[config.mk]
export PLATFORM = ihp-sg13g2
export DESIGN_NAME = keymap_load_ctrl
export DESIGN_NICKNAME = d
export VERILOG_FILES = /design/src/rtl/keymap_load_ctrl.sv
export SDC_FILE = /design/constraint.sdc
export NUM_CORES = 1
export LEC_CHECK = 0
export ABC_AREA = 1
export ABC_CLOCK_PERIOD_IN_PS = 1600
export BUFFER_PORTS_ARGS = -buffer_cell sg13g2_buf_2
export CAP_MARGIN = 10
export CELL_PAD_IN_SITES_DETAIL_PLACEMENT = 1
export CELL_PAD_IN_SITES_GLOBAL_PLACEMENT = 1
export CORE_ASPECT_RATIO = 2
export CORE_MARGIN = 20
export CORE_UTILIZATION = 43
export CTS_BUF_LIST = sg13g2_buf_8 sg13g2_buf_16
export DETAILED_ROUTE_END_ITERATION = 10
export HOLD_SLACK_MARGIN = 0.12
export PLACE_DENSITY = 0.83
export SLEW_MARGIN = 20
export SYNTH_ARGS = -nofsm -noshare
export SYNTH_HDL_FRONTEND = slang
export SYNTH_SLANG_ARGS = --single-unit
[constraint.sdc]
create_clock -name clk -period 1.6 [get_ports clk]
set_input_delay 0.16 -clock clk [delete_from_list [all_inputs] [get_ports clk]]
set_output_delay 0.16 -clock clk [all_outputs]
set_load 0.02 [all_outputs]
[src/rtl/keymap_load_ctrl.sv]
// Keymap-port sequencer: serialises boot loads and CPU rewind/write/read
// requests onto timed strobes, with a one-deep CPU slot held across a boot.
module keymap_load_ctrl #(
  parameter int STROBE_CYC = 4,
  parameter int GAP_CYC    = 2,
  parameter int MAP_BYTES  = 4096
) (
  input  logic        clk,
  input  logic        rst,
  input  logic        boot_start,
  input  logic        boot_valid,
  input  logic [7:0]  boot_data,
  output logic        boot_ready,
  output logic        boot_active,
  output logic        boot_done,
  input  logic        cpu_rewind_req,
  input  logic        cpu_wr_req,
  input  logic        cpu_rd_req,
  input  logic [7:0]  cpu_wdata,
  output logic [7:0]  cpu_rdata,
  output logic        cpu_rdata_valid,
  output logic        cpu_busy,
  output logic        cpu_overrun,
  output logic        km_rewind,
  output logic        km_write,
  output logic        km_read,
  output logic [7:0]  km_din,
  input  logic [7:0]  km_dout,
  output logic [12:0] byte_count
);

  localparam int CMAX = (STROBE_CYC > GAP_CYC) ? STROBE_CYC : GAP_CYC;
  localparam int CW   = $clog2(CMAX + 1);

  typedef enum logic [2:0] {IDLE, STROBE, GAP, BWAIT, BFIN} state_t;
  typedef enum logic [1:0] {OP_RW, OP_WR, OP_RD} op_t;
  typedef enum logic [1:0] {SRC_CPU, SRC_BSTART, SRC_BWR, SRC_BFIN} src_t;

  state_t        state;
  logic [CW-1:0] cnt;
  op_t           cur_op;
  src_t          cur_src;
  logic          slot_vld;
  op_t           slot_op;
  logic [7:0]    slot_data;
  logic          cpu_inflight;
  logic          boot_pend;

  logic       any_req, multi_req, new_ok, boot_go, slot_load, slot_take, launch;
  op_t        new_op, l_op;
  src_t       l_src;
  logic [7:0] l_din;

  assign cpu_busy  = slot_vld | cpu_inflight;
  assign any_req   = cpu_rewind_req | cpu_wr_req | cpu_rd_req;
  assign multi_req = (cpu_rewind_req & cpu_wr_req) | (cpu_rewind_req & cpu_rd_req) |
                     (cpu_wr_req & cpu_rd_req);
  // A full slot always implies busy, so busy alone gates new CPU requests.
  assign new_ok    = any_req & ~cpu_busy;
  assign boot_go   = (state == IDLE) & (boot_start | boot_pend);
  assign slot_load = new_ok & ~((state == IDLE) & ~boot_go);

  always_comb begin
    new_op = OP_RD;
    if (cpu_wr_req)     new_op = OP_WR;
    if (cpu_rewind_req) new_op = OP_RW;
  end

  always_comb begin
    launch    = 1'b0;
    l_op      = OP_RW;
    l_src     = SRC_CPU;
    l_din     = km_din;
    slot_take = 1'b0;
    case (state)
      IDLE: begin
        if (boot_go) begin
          launch = 1'b1;
          l_src  = SRC_BSTART;
        end else if (slot_vld) begin
          launch    = 1'b1;
          l_op      = slot_op;
          slot_take = 1'b1;
          if (slot_op == OP_WR) l_din = slot_data;
        end else if (new_ok) begin
          launch = 1'b1;
          l_op   = new_op;
          if (new_op == OP_WR) l_din = cpu_wdata;
        end
      end
      BWAIT: begin
        if (boot_valid && boot_ready) begin
          launch = 1'b1;
          l_op   = OP_WR;
          l_src  = SRC_BWR;
          l_din  = boot_data;
        end
      end
      BFIN: begin
        launch = 1'b1;
        l_src  = SRC_BFIN;
      end
      default: ;
    endcase
  end

  always_ff @(posedge clk) begin
    if (rst) begin
      state           <= IDLE;
      cnt             <= '0;
      cur_op          <= OP_RW;
      cur_src         <= SRC_CPU;
      slot_vld        <= 1'b0;
      slot_op         <= OP_RW;
      slot_data       <= 8'h00;
      cpu_inflight    <= 1'b0;
      boot_pend       <= 1'b0;
      boot_ready      <= 1'b0;
      boot_active     <= 1'b0;
      boot_done       <= 1'b0;
      cpu_rdata       <= 8'h00;
      cpu_rdata_valid <= 1'b0;
      cpu_overrun     <= 1'b0;
      km_rewind       <= 1'b0;
      km_write        <= 1'b0;
      km_read         <= 1'b0;
      km_din          <= 8'h00;
      byte_count      <= '0;
    end else begin
      cpu_rdata_valid <= 1'b0;
      if (any_req && (cpu_busy || multi_req)) cpu_overrun <= 1'b1;

      if (slot_load) begin
        slot_vld  <= 1'b1;
        slot_op   <= new_op;
        slot_data <= cpu_wdata;
      end else if (slot_take) begin
        slot_vld <= 1'b0;
      end

      if (boot_go)
        boot_pend <= 1'b0;
      else if (boot_start && !boot_active && (state == STROBE || state == GAP))
        boot_pend <= 1'b1;

      if (launch) begin
        state      <= STROBE;
        cnt        <= CW'(STROBE_CYC - 1);
        km_rewind  <= (l_op == OP_RW);
        km_write   <= (l_op == OP_WR);
        km_read    <= (l_op == OP_RD);
        km_din     <= l_din;
        cur_op     <= l_op;
        cur_src    <= l_src;
        boot_ready <= 1'b0;
        if (l_src == SRC_CPU) cpu_inflight <= 1'b1;
        if (l_src == SRC_BSTART) begin
          boot_active <= 1'b1;
          boot_done   <= 1'b0;
          byte_count  <= '0;
        end
      end else begin
        case (state)
          STROBE: begin
            if (cnt == '0) begin
              km_rewind <= 1'b0;
              km_write  <= 1'b0;
              km_read   <= 1'b0;
              state     <= GAP;
              cnt       <= CW'(GAP_CYC - 1);
            end else begin
              cnt <= cnt - 1'b1;
            end
          end
          GAP: begin
            if (cnt == '0) begin
              case (cur_src)
                SRC_CPU: begin
                  cpu_inflight <= 1'b0;
                  if (cur_op == OP_RD) begin
                    cpu_rdata       <= km_dout;
                    cpu_rdata_valid <= 1'b1;
                  end
                  state <= IDLE;
                end
                SRC_BSTART: begin
                  state      <= BWAIT;
                  boot_ready <= 1'b1;
                end
                SRC_BWR: begin
                  if (byte_count != 13'(MAP_BYTES)) byte_count <= byte_count + 1'b1;
                  if (int'(byte_count) + 1 >= MAP_BYTES) begin
                    state <= BFIN;
                  end else begin
                    state      <= BWAIT;
                    boot_ready <= 1'b1;
                  end
                end
                default: begin
                  boot_active <= 1'b0;
                  boot_done   <= 1'b1;
                  state       <= IDLE;
                end
              endcase
            end else begin
              cnt <= cnt - 1'b1;
            end
          end
          default: ;
        endcase
      end
    end
  end

endmodule

==> metrics.md, run 1 <==
| Metric | Value |
|---|---|
| Outcome | complete, but fails checks |
| Failing checks | max-fanout violations |
| Area of the multi-input gates | 0.002393 sq mm |
| Cells after DPL | 537 |
| Worst min path class | in2reg |
| Placement Rows | 42 |
| Gr usage total | 8.195% |
| Vias in the first global route | 3222 |
| Most common cell on crit path | nand2_2 |
| Synth Warn # | 1 |
| Pre-CTS WS | -0.008569 ns |
| Clock Skews | 0.008977 ns |
| Post-DP HPWL | 10870 um |
| Crit start category | input port |
| Horiz. Die Dim | 122.3 um |
| Worst Hold Launch | boot_start |
| Synth area leaders | dfrbpq_1 50%, a21oi_1 8.9%, o21ai_1 7.5%, nand2_1 6.9%, nor2_1 5.1% |
| Initial antenna violation count | 0 |
| GR peak layer | Metal2 |
| Hold Vio Cnt, Final | 0 |
| Crit path DAT | 1.67 ns |
| Die span in y | 204.6 um |
| Max Freq | 668.7 MHz |
| DRT Pass-1 Iters | 4 |
| Fill cells | 902 |
| Period utilization | 93.46% |
| Leakage | 301.0 nW |
| Layout Nets | 616 |
| Actual slew at the worst max-slew pin | 0.3730 ns |
| Total Wirelength | 14120 um |
| Peak VDD IR | 11.30 mV |
| Fraction of layout cells with a size suffix above 1 | 19.93% |
| Pwr Total | 0.005585 W |
| Worst EP required | 1.78 ns |
| Final ANT Viol Nets | 0 |
| Wire per inst | 24.06 um |
| Worst-Skew Late Latency | 0.29 ns |
| PortBufs | 68 |
| Final Max Slew Viols | 0 |
| Synthesized area | 0.005822 sq mm |
| First DRT Iteration DRCs | 154 |
| IO Pins | 69 |
| CTS tree | done |
| First-pass GRT wire length | 22050 um |
| Gpl congestion | 0.5257 |
| Post-synth top cells | 60 x dfrbpq_1, 57 x a21oi_1, 55 x nand2_1, 54 x inv_1, 48 x o21ai_1 |
| Max cap viols | 0 |
| Root Buffer | buf_8 |
| Worst-path maximum fanout | 8 |
| Crit. Startpoint | cpu_wr_req |
| DR vias | 3093 |
| Diode count | 0 |
| Crit-path cells | dlygate4sd3_1, buf_2, nor2_2, nand2_2, nand2_2, nand2_1, nand2_2, nand2_2, inv_4, nand2_2, nand2_2, buf_4, buf_1, nor2_1, nor2_1, nor2_1 |
| Cell taking the most area after synthesis | dfrbpq_1 |
| Die area | 0.02501 sq mm |
| Clock buffer depth | 2 |
| Netlist cell types | 27 |
| Sink Count | 60 |
| Area grow syn2layout | 38.49% |
| Crit. End Element | flip-flop |
| Critical R2R Launch | state[1]$_SDFFE_PP0P_ |
| Count leader, synth | dfrbpq_1 |
| Metal2 capacity usage during global routing | 24.30% |
| Rel. slew slack | 85.12% |
| Count of final setup violators | 0 |
| Final Critical Period | 1.495 ns |
| Max-fanout violation count | 1 |
| Most used DFF post-synth | dfrbpq_1 |
| Crit path max-delay family | buffers and inverters |
| Avg Inst Size Synth | 14.59 sq um |
| Slowest-stage cell, CP | dlygate4sd3_1 |
| Yosys top cell area share | 50.48% |
| Crit Path Class | in2reg |
| Core area | 0.01303 sq mm |
| Reg2reg setup slack | 0.12 ns |
| Crit-path max cell delay | 0.37 ns |
| CP Buf/Inv Count | 5 |
| N_taps | 0 |
| #FFs+latches synth | 60 |
| Sequential share of the synthesized area | 50.48% |
| Number of vias per cell | 5.269 |
| Post-Syn Instances | 399 |
| WHS | 0.1484 ns |
| Clk pin slew, worst setup/hold paths | 0.03 ns |
| Post-route cell area | 0.008063 sq mm |
| GR Util Metal4 | 0% |
| Initial Utilization | 44.68% |
| Metal3 GRT Util | 9.846% |
| Pwr dens | 692.6 mW/mm^2 |
| Reg area | 0.002943 sq mm |
| Area of placed instances | 0.006882 sq mm |
| Cell Count, Final, Fillers Out | 587 |
| Gr ovfl total | 0 |
| DRC | 0 |
| CTS Buf Count | 17 |
| H-tree depth | 4 |
| Pin count of the biggest net entering global routing | 17 |
| Worst Slack Setup Final | 0.1046 ns |
-- flip-flops by register name, summed over array words and instances (netlist names), 2 cells and up --
signal and flops:
cur_src 2, cnt 3, cpu_rdata 8, slot_data 8, byte_count 13, slot_op 2, cur_op 2, km_din 8
state 3
-- layer usage --
layer | vias up | routed length, um
Metal5 | - | 0
Metal4 | 0 | 175
Metal3 | 31 | 4711
Metal2 | 1398 | 9236
Metal1 | 1664 | -
-- metrics by stage --
stage	utilization [%]	TNS, ns
after floorplan	-	0
after global placement	52.81	0
after detailed placement	52.81	-0.01064
after CTS	61.03	0
after global routing	61.88	-0.03225
final	61.88	0
-- placed cells by master (no fill, tap or decap) --
cell type | netlist | final
nor3_1 | 11 | 10
xnor2_1 | 1 | 1
nor4_1 | 2 | 2
buf_16 | 0 | 16
nand3b_1 | 2 | 2
a21o_1 | 2 | 2
inv_2 | 3 | 2
dfrbpq_1 | 60 | 58
buf_1 | 9 | 33
o21ai_1 | 48 | 48
nor3_2 | 1 | 2
buf_8 | 4 | 1
a21oi_1 | 57 | 56
nor2b_1 | 6 | 6
a21oi_2 | 0 | 1
nand2_2 | 9 | 12
inv_1 | 54 | 58
buf_4 | 1 | 2
inv_4 | 1 | 2
nand2_1 | 55 | 52
and3_1 | 1 | 1
buf_2 | 1 | 71
tiehi | 1 | 60
dlygate4sd3_1 | 0 | 17
mux2_1 | 8 | 8
nand4_1 | 2 | 2
nor2_2 | 5 | 6
nand2b_1 | 3 | 3
nor2_1 | 41 | 40
dfrbpq_2 | 0 | 2
nand3_1 | 11 | 11
-- final timing paths --
check / to / cells past startpoint
min: boot_pend$_SDFFE_PP0P_ / 4
max reg2reg: byte_count[6]$_SDFFE_PP0P_ / 14
max: byte_count[6]$_SDFFE_PP0P_ / 16
min reg2reg: km_din[4]$_SDFFE_PP0P_ / 2
-- cells by family after synthesis --
kind of cell / synth area share (%)
compound gates: 16.80
other cells: 0.1246
simple gates: 21.10
xor+xnor: 0.2493
flops: 50.48
buf+inv: 8.757
mux: 2.493
-- tightest hold or removal path, delay by kind of cell --
| family | cells | cell delay (ns) |
|---|---|---|
| buffers and inverters | 1 | 0.08 |
| AOI/OAI and AO/OA | 2 | 0.09 |
| and+or+nand+nor | 1 | 0.08 |
-- what timing repair did --
| item | 4_1_cts | 5_1_grt |
|---|---|---|
| setup buffers | 2 | 10 |
| pin swaps | 0 | 1 |
| gates resized for setup | 0 | 11 |
| hold buffers | 17 | 0 |
| endpoints found under the setup margin | 3 | 33 |
| hold endpoints to repair | 17 | 0 |
-- layout make-up --
class	count	area share [%]
Multi-Input combinational cell	265	29.68
Inverter	58	4.095
Timing Repair Buffer	123	14.76
Clock buffer	17	9.293
Sequential cell	60	36.50
Clock inverter	4	0.2700
Tie cell	60	5.401
-- power by group --
group / internal, W / switching (W) / total (W)
registers: 0.00232 / 0.0000873 / 0.00241
clock network: 0.00150 / 0.000564 / 0.00206
logic: 0.000407 / 0.000705 / 0.00111
total: 0.00423 / 0.00136 / 0.00558
(Power assumes the default switching activity.)
==> run 2, diff against run 1 <==
--- a/config.mk
+++ b/config.mk
@@ -14,10 +14,10 @@
 export CORE_ASPECT_RATIO = 2
 export CORE_MARGIN = 20
 export CORE_UTILIZATION = 43
-export CTS_BUF_LIST = sg13g2_buf_8 sg13g2_buf_16
 export DETAILED_ROUTE_END_ITERATION = 10
 export HOLD_SLACK_MARGIN = 0.12
 export PLACE_DENSITY = 0.83
+export REMOVE_ABC_BUFFERS = 1
 export SLEW_MARGIN = 20
 export SYNTH_ARGS = -nofsm -noshare
 export SYNTH_HDL_FRONTEND = slang
==> metrics.md, run 2 (synthesis gave the netlist of run 1 again) <==
| Metric | Value |
|---|---|
| Outcome | complete, but fails checks (unchanged) |
| Failing checks | max-fanout violations (unchanged) |
| Area of placed instances | 0.006897 sq mm (was 0.006882 sq mm) |
| Max Freq | 666.0 MHz (was 668.7 MHz) |
| Internal power | 0.004219 W (was 0.004228 W) |
| Most common cell after layout, fill and taps aside | buf_2 (unchanged) |
| Leakage | 306.7 nW (was 301.0 nW) |
| Core area | 0.01303 sq mm (unchanged) |
| Post-DP HPWL | 10590 um (was 10870 um) |
| Clk network pwr share | 36.9% (was 37.0%) |
| Gr usage total | 8.084% (was 8.195%) |
| Crit-path max cell delay | 0.37 ns (about the same) |
| RSZ-0062 raised after global routing | no |
| Diode count | 0 (unchanged) |
| Gr ovfl total | 0 (unchanged) |
| Most common cell on crit path | nand2_2 (unchanged) |
| Crit Path Class | in2reg (unchanged) |
| Die span in y | 204.6 um (unchanged) |
| DRT Pass-1 Iters | 4 (unchanged) |
| Area grow syn2layout | 37.08% (was 38.49%) |
| N_taps | 0 (unchanged) |
| Fraction of layout cells with a size suffix above 1 | 19.76% (was 19.93%) |
| Period utilization | 93.85% (was 93.46%) |
| Wire per inst | 24.20 um (was 24.06 um) |
| Largest register by flop count | byte_count (unchanged) |
| Worst EP required | 1.77 ns (was 1.78 ns) |
| Comb power frac | 19.9% (about the same) |
| Crit start category | input port (unchanged) |
| Cells after DPL | 538 (was 537) |
| Sw frac | 24.29% (about the same) |
| CTS Buf Count | 17 (unchanged) |
| DR vias | 3121 (was 3093) |
| Worst-Skew Late Latency | 0.30 ns (was 0.29 ns) |
| Post-route cell area | 0.007982 sq mm (was 0.008063 sq mm) |
| Max cap viols | 0 (unchanged) |
| Horiz. Die Dim | 122.3 um (unchanged) |
| Worst min path class | in2reg (unchanged) |
| First-pass GRT wire length | 21740 um (was 22050 um) |
| Gpl congestion | 0.5077 (was 0.5257) |
| Sink Count | 60 (unchanged) |
| Clock Skews | 0.01719 ns (was 0.008977 ns) |
| Clock buffer depth | 2 (unchanged) |
| H-tree depth | 4 (unchanged) |
| Slowest-stage cell, CP | dlygate4sd3_1 (unchanged) |
| Crit-path cells | dlygate4sd3_1, buf_2, nor2_2, nand2_1, nand2_2, nand2_1, nand2_2, nand2_2, inv_4, nand2_2, nand2_2, buf_2, o21ai_1, nor2_1 (was dlygate4sd3_1, buf_2, nor2_2, nand2_2, nand2_2, nand2_1, nand2_2, nand2_2, inv_4, nand2_2, nand2_2, buf_4, buf_1, nor2_1, nor2_1, nor2_1) |
| Initial Utilization | 44.68% (unchanged) |
| Reg power frac | 43.2% (was 43.1%) |
| Total Wirelength | 13960 um (was 14120 um) |
| Final ANT Viol Nets | 0 (unchanged) |
| Clk pin slew, worst setup/hold paths | 0.03 ns (about the same) |
| First DRT Iteration DRCs | 140 (was 154) |
| Actual slew at the worst max-slew pin | 0.3578 ns (was 0.3730 ns) |
| Reg area | 0.002939 sq mm (was 0.002943 sq mm) |
| Pin count of the biggest net entering global routing | 17 (unchanged) |
| Initial antenna violation count | 0 (unchanged) |
| Count of final setup violators | 0 (unchanged) |
| Fill cells | 906 (was 902) |
| Crit. End Element | flip-flop (unchanged) |
| CP Buf/Inv Count | 4 (was 5) |
| Placement Rows | 42 (unchanged) |
| Final Max Slew Viols | 0 (unchanged) |
| Worst-path maximum fanout | 8 (unchanged) |
| Number of vias per cell | 5.409 (was 5.269) |
| IO Pins | 69 (unchanged) |
| Cell Count, Final, Fillers Out | 577 (was 587) |
| DRC | 0 (unchanged) |
| Switch Pwr | 0.001353 W (was 0.001356 W) |
| Worst Slack Setup Final | 0.09841 ns (was 0.1046 ns) |
| Vias in the first global route | 3187 (was 3222) |
| Crit path DAT | 1.67 ns (about the same) |
| Root Buffer | buf_8 (unchanged) |
| Die area | 0.02501 sq mm (unchanged) |
| Hold Vio Cnt, Final | 0 (unchanged) |
| Utilization after layout | 61.25% (was 61.88%) |
| Crit path max-delay family | simple AND/OR/NAND/NOR gates (was buffers and inverters) |
| Layout Nets | 606 (was 616) |
| Pre-CTS WS | 0.09870 ns (was -0.008569 ns) |
| PortBufs | 68 (unchanged) |
| Postcts setup bufs | 0 (was 2) |
| Max-fanout violation count | 1 (unchanged) |
| Pwr dens | 698.2 mW/mm^2 (was 692.6 mW/mm^2) |
| Most frequent cells in the layout | 74 x buf_2, 60 x dfrbpq_1, 60 x tiehi (was 71 x buf_2, 60 x tiehi, 58 x inv_1, 58 x dfrbpq_1, 56 x a21oi_1) |
| Rel. slew slack | 85.73% (was 85.12%) |
| Max reg flops | 13 (unchanged) |
| CTS tree | done (unchanged) |
| Setup TNS | 0 ns (unchanged) |
| Final Critical Period | 1.502 ns (was 1.495 ns) |
| Peak VDD IR | 5.162 mV (was 11.30 mV) |
| Area of the multi-input gates | 0.002373 sq mm (was 0.002393 sq mm) |
run 2: cell types whose count changed in the layout (fill, tap and decap cells not counted), moves of 2 or more:
cell / before / now
nand2_2: 12 / 10
dfrbpq_2: 2 / 0
nand2_1: 52 / 54
buf_1: 33 / 19
dfrbpq_1: 58 / 60
buf_2: 71 / 74
run 2: final timing paths:
path / from / end / slack (ns) / cells after the start
worst max-delay path: cpu_wr_req / byte_count[0]$_SDFFE_PP0P_ / 0.1 / 14
worst min-delay path: boot_data[0] / km_din[0]$_SDFFE_PP0P_ / 0.17 / 4
worst max register to register: state[1]$_SDFFE_PP0P_ / byte_count[0]$_SDFFE_PP0P_ / 0.13 / 12
worst min register to register: km_din[5]$_SDFFE_PP0P_ / km_din[5]$_SDFFE_PP0P_ / 0.28 / 2
run 2: stage by stage:
step	hold WS (ns)	power, W
5_1_grt	0.1636	0.005825
3_3_place_gp	0.2752	0.003409
6_report	0.1663	0.005572
3_5_place_dp	0.2778	0.003458
2_1_floorplan	0.2127	0.003060
4_1_cts	0.1591	0.005581
run 2: layout make-up:
class	count	share of cell area [%]
multi-input combinational	265	29.73
sequential	60	36.83
inverter	58	4.137
timing repair buffer	113	14.19
tie	60	5.456
clock buffer	17	9.388
clock inverter	4	0.2728
run 2: repair_timing:
item                                    CTS  global route
endpoints found under the hold margin    17             0
hold buffers                             18             0
endpoints found under the setup margin    0            19
resized for setup                         0             8
run 2: power by group through the flow:
stage                     sequential (W)  clock, W  combinational [W]
after floorplan                  0.00245         0           0.000611
after global placement           0.00241         0           0.000995
after detailed placement         0.00242         0            0.00104
after CTS                        0.00241   0.00209            0.00109
after global routing             0.00242   0.00216            0.00124
final                            0.00240   0.00206            0.00111
run 2: per-layer routing:
layer / track usage (%) / wire [um]
Metal5: 0 / 0
Metal4: 0 / 464
Metal3: 10.07 / 4765
Metal2: 23.53 / 8732
run 2: worst reg2reg max path, stage delays in order, from the launching register on:
cell	delay, ns
dfrbpq_1	0.21
inv_2	0.05
nor2_2	0.08
nand2_2	0.09
inv_1	0.06
nand3_1	0.13
a21oi_1	0.18
inv_1	0.07
nand2_2	0.05
nand2_2	0.09
buf_2	0.13
o21ai_1	0.13
nor2_1	0.08
==> run 3, diff against run 2 <==
--- a/config.mk
+++ b/config.mk
@@ -15,7 +15,9 @@
 export CORE_MARGIN = 20
 export CORE_UTILIZATION = 43
 export DETAILED_ROUTE_END_ITERATION = 10
+export GPL_ROUTABILITY_DRIVEN = 0
 export HOLD_SLACK_MARGIN = 0.12
+export MAX_ROUTING_LAYER = Metal4
 export PLACE_DENSITY = 0.83
 export REMOVE_ABC_BUFFERS = 1
 export SLEW_MARGIN = 20
==> metrics.md, run 3 (synthesis gave the netlist of run 1 again) <==
| Metric | Value |
|---|---|
| Number of vias per cell | 5.362 (was 5.409) |
| Crit path max-delay family | simple AND/OR/NAND/NOR gates (unchanged) |
| Outcome | complete, but fails checks (unchanged) |
| H-tree depth | 4 (unchanged) |
| Crit-path cells | dlygate4sd3_1, buf_2, nor2_2, nand2_1, nand2_2, nand2_1, nand2_2, nand2_2, inv_4, nand2_2, nand2_2, buf_2, o21ai_1, nor2_1 (unchanged) |
| Clk pin slew, worst setup/hold paths | 0.03 ns (about the same) |
| Worst-Skew Late Latency | 0.29 ns (was 0.30 ns) |
| Leakage | 306.6 nW (was 306.7 nW) |
| Crit start category | input port (unchanged) |
| Final Critical Period | 1.507 ns (was 1.502 ns) |
| Placement Rows | 42 (unchanged) |
| Area grow syn2layout | 37.05% (was 37.08%) |
| Max cap viols | 0 (unchanged) |
| Gr ovfl total | 0 (unchanged) |
| Initial antenna violation count | 0 (unchanged) |
| Hold Vio Cnt, Final | 0 (unchanged) |
| Switch Pwr | 0.001355 W (was 0.001353 W) |
| Fill cells | 907 (was 906) |
| Worst-path maximum fanout | 8 (unchanged) |
| Layout Nets | 606 (unchanged) |
| Horiz. Die Dim | 122.3 um (unchanged) |
| Post-route cell area | 0.007980 sq mm (was 0.007982 sq mm) |
| Max Freq | 663.4 MHz (was 666.0 MHz) |
| Reg power frac | 43.2% (about the same) |
| Rel. slew slack | 85.50% (was 85.73%) |
| Most common cell on crit path | nand2_2 (unchanged) |
| Worst reg-to-reg path cell count | 12 (unchanged) |
| Wire per inst | 24.23 um (was 24.20 um) |
| First DRT Iteration DRCs | 142 (was 140) |
| RSZ-0062 raised after global routing | yes (was no) |
| Gr usage total | 11.11% (was 8.084%) |
| Crit Path Class | in2reg (unchanged) |
| Crit. End Element | flip-flop (unchanged) |
| Sw frac | 24.32% (was 24.29%) |
| Setup TNS | 0 ns (unchanged) |
| Worst EP required | 1.76 ns (was 1.77 ns) |
| Clk network pwr share | 36.9% (about the same) |
| Initial Utilization | 44.68% (unchanged) |
| PortBufs | 68 (unchanged) |
| Crit-path max cell delay | 0.37 ns (about the same) |
| CP Buf/Inv Count | 4 (unchanged) |
| CTS Buf Count | 17 (unchanged) |
| Max reg flops | 13 (unchanged) |
| N_taps | 0 (unchanged) |
| Die area | 0.02501 sq mm (unchanged) |
| WHS Endpoint | boot_pend$_SDFFE_PP0P_ (was km_din[0]$_SDFFE_PP0P_) |
| Clock Skews | 0.007929 ns (was 0.01719 ns) |
| Reg area | 0.002939 sq mm (unchanged) |
| Final ANT Viol Nets | 0 (unchanged) |
| Failing checks | max-fanout violations (unchanged) |
| Largest register by flop count | byte_count (unchanged) |
| Vias in the first global route | 3196 (was 3187) |
| Critical R2R Launch | state[1]$_SDFFE_PP0P_ (unchanged) |
| Diode count | 0 (unchanged) |
| Cell depth of the worst hold path | 4 (unchanged) |
| Actual slew at the worst max-slew pin | 0.3635 ns (was 0.3578 ns) |
| Comb power frac | 19.9% (about the same) |
| Peak VDD IR | 5.172 mV (was 5.162 mV) |
| Core area | 0.01303 sq mm (unchanged) |
| Fraction of layout cells with a size suffix above 1 | 19.58% (was 19.76%) |
| Slowest-stage cell, CP | dlygate4sd3_1 (unchanged) |
| Post-DP HPWL | 10590 um (unchanged) |
| Max-fanout violation count | 1 (unchanged) |
| Crit path DAT | 1.67 ns (about the same) |
| Worst min path class | in2reg (unchanged) |
| Count of final setup violators | 0 (unchanged) |
| CTS tree | done (unchanged) |
| Area of the multi-input gates | 0.002373 sq mm (unchanged) |
| Reg2reg setup slack | 0.12 ns (was 0.13 ns) |
| Sink Count | 60 (unchanged) |
| DRT Pass-1 Iters | 4 (unchanged) |
| Worst Hold Launch | boot_start (was boot_data[0]) |
| Most frequent cells in the layout | 73 x buf_2, 60 x dfrbpq_1, 60 x tiehi (was 74 x buf_2, 60 x dfrbpq_1, 60 x tiehi) |
| Die span in y | 204.6 um (unchanged) |
| Area of placed instances | 0.006897 sq mm (unchanged) |
| First-pass GRT wire length | 21840 um (was 21740 um) |
| Worst r2r dst | byte_count[0]$_SDFFE_PP0P_ (unchanged) |
| DR vias | 3094 (was 3121) |
| IO Pins | 69 (unchanged) |
| Internal power | 0.004215 W (was 0.004219 W) |
| Final Max Slew Viols | 0 (unchanged) |
| DRC | 0 (unchanged) |
| Pwr dens | 698.0 mW/mm^2 (was 698.2 mW/mm^2) |
| Period utilization | 94.21% (was 93.85%) |
| Most common cell after layout, fill and taps aside | buf_2 (unchanged) |
| Root Buffer | buf_8 (unchanged) |
| Total Wirelength | 13980 um (was 13960 um) |
| Clock buffer depth | 2 (unchanged) |
| Pin count of the biggest net entering global routing | 17 (unchanged) |
[run 3: power by group through the flow]
stage	clock, W	combinational (W)	sequential (W)
finish	0.00205	0.00111	0.00241
global route	0.00216	0.00124	0.00242
CTS	0.00209	0.00109	0.00241
detailed placement	0	0.00104	0.00242
global placement	0	0.000995	0.00241
floorplan	0	0.000611	0.00245
[run 3: tightest hold or removal path, stage by stage]
cell     delay (ns)
buf_2          0.08
nor2b_1        0.08
o21ai_1        0.04
a21oi_1        0.05
[run 3: what timing repair did]
| action | in CTS | in global routing |
|---|---|---|
| setup buffers | 0 | 0 |
| resized for setup | 0 | 7 |
| hold buffers | 18 | 0 |
| endpoints found under the setup margin | 0 | 20 |
| endpoints found under the hold margin | 17 | 0 |
[run 3: worst max-delay path by stage]
stage,endpoint,cells after the start,slack (ns),startpoint
6_report,byte_count[0]$_SDFFE_PP0P_,14,0.09,cpu_wr_req
5_1_grt,km_rewind$_SDFFE_PP0P_,12,-0.006,cpu_wr_req
4_1_cts,byte_count[0]$_SDFFE_PP0P_,14,0.03,cpu_wr_req
3_5_place_dp,cpu_rdata[6]$_SDFFE_PP0P_,10,0.1,cnt[0]$_SDFFE_PP0P_
3_3_place_gp,cpu_rdata[4]$_SDFFE_PP0P_,11,0.19,state[1]$_SDFFE_PP0P_
2_1_floorplan,km_din[0]$_SDFFE_PP0P_,9,0.19,slot_vld$_SDFFE_PP0P_
[run 3: through the flow]
| step | hold WS (ns) | util (%) | std cells | power (W) | worst slack (ns) |
|---|---|---|---|---|---|
| floorplan | 0.2127 | - | 443 | 0.003060 | 0.1867 |
| global placement | 0.2752 | 52.92 | 538 | 0.003409 | 0.1913 |
| detailed placement | 0.2778 | 52.92 | 538 | 0.003458 | 0.09870 |
| CTS | 0.1591 | 61.10 | 577 | 0.005581 | 0.03454 |
| global route | 0.1643 | 61.24 | 577 | 0.005819 | -0.005869 |
| finish | 0.1637 | 61.24 | 577 | 0.005570 | 0.09264 |
[run 3: layout make-up]
type                       instances  area share (%)
timing repair buffer             113           14.17
inverter                          58           4.138
clock inverter                     4          0.2729
clock buffer                      17           9.391
multi-input combinational        265           29.74
sequential                        60           36.83
tie                               60           5.457
[run 3: per-layer routing]
metal   global-route usage (%)  up-vias  routed length, um
Metal5                       -        -                  0
Metal4                       0        0                492
Metal1                       -     1647                  -
Metal3                   10.10       71               4762
Metal2                   23.46     1376               8723
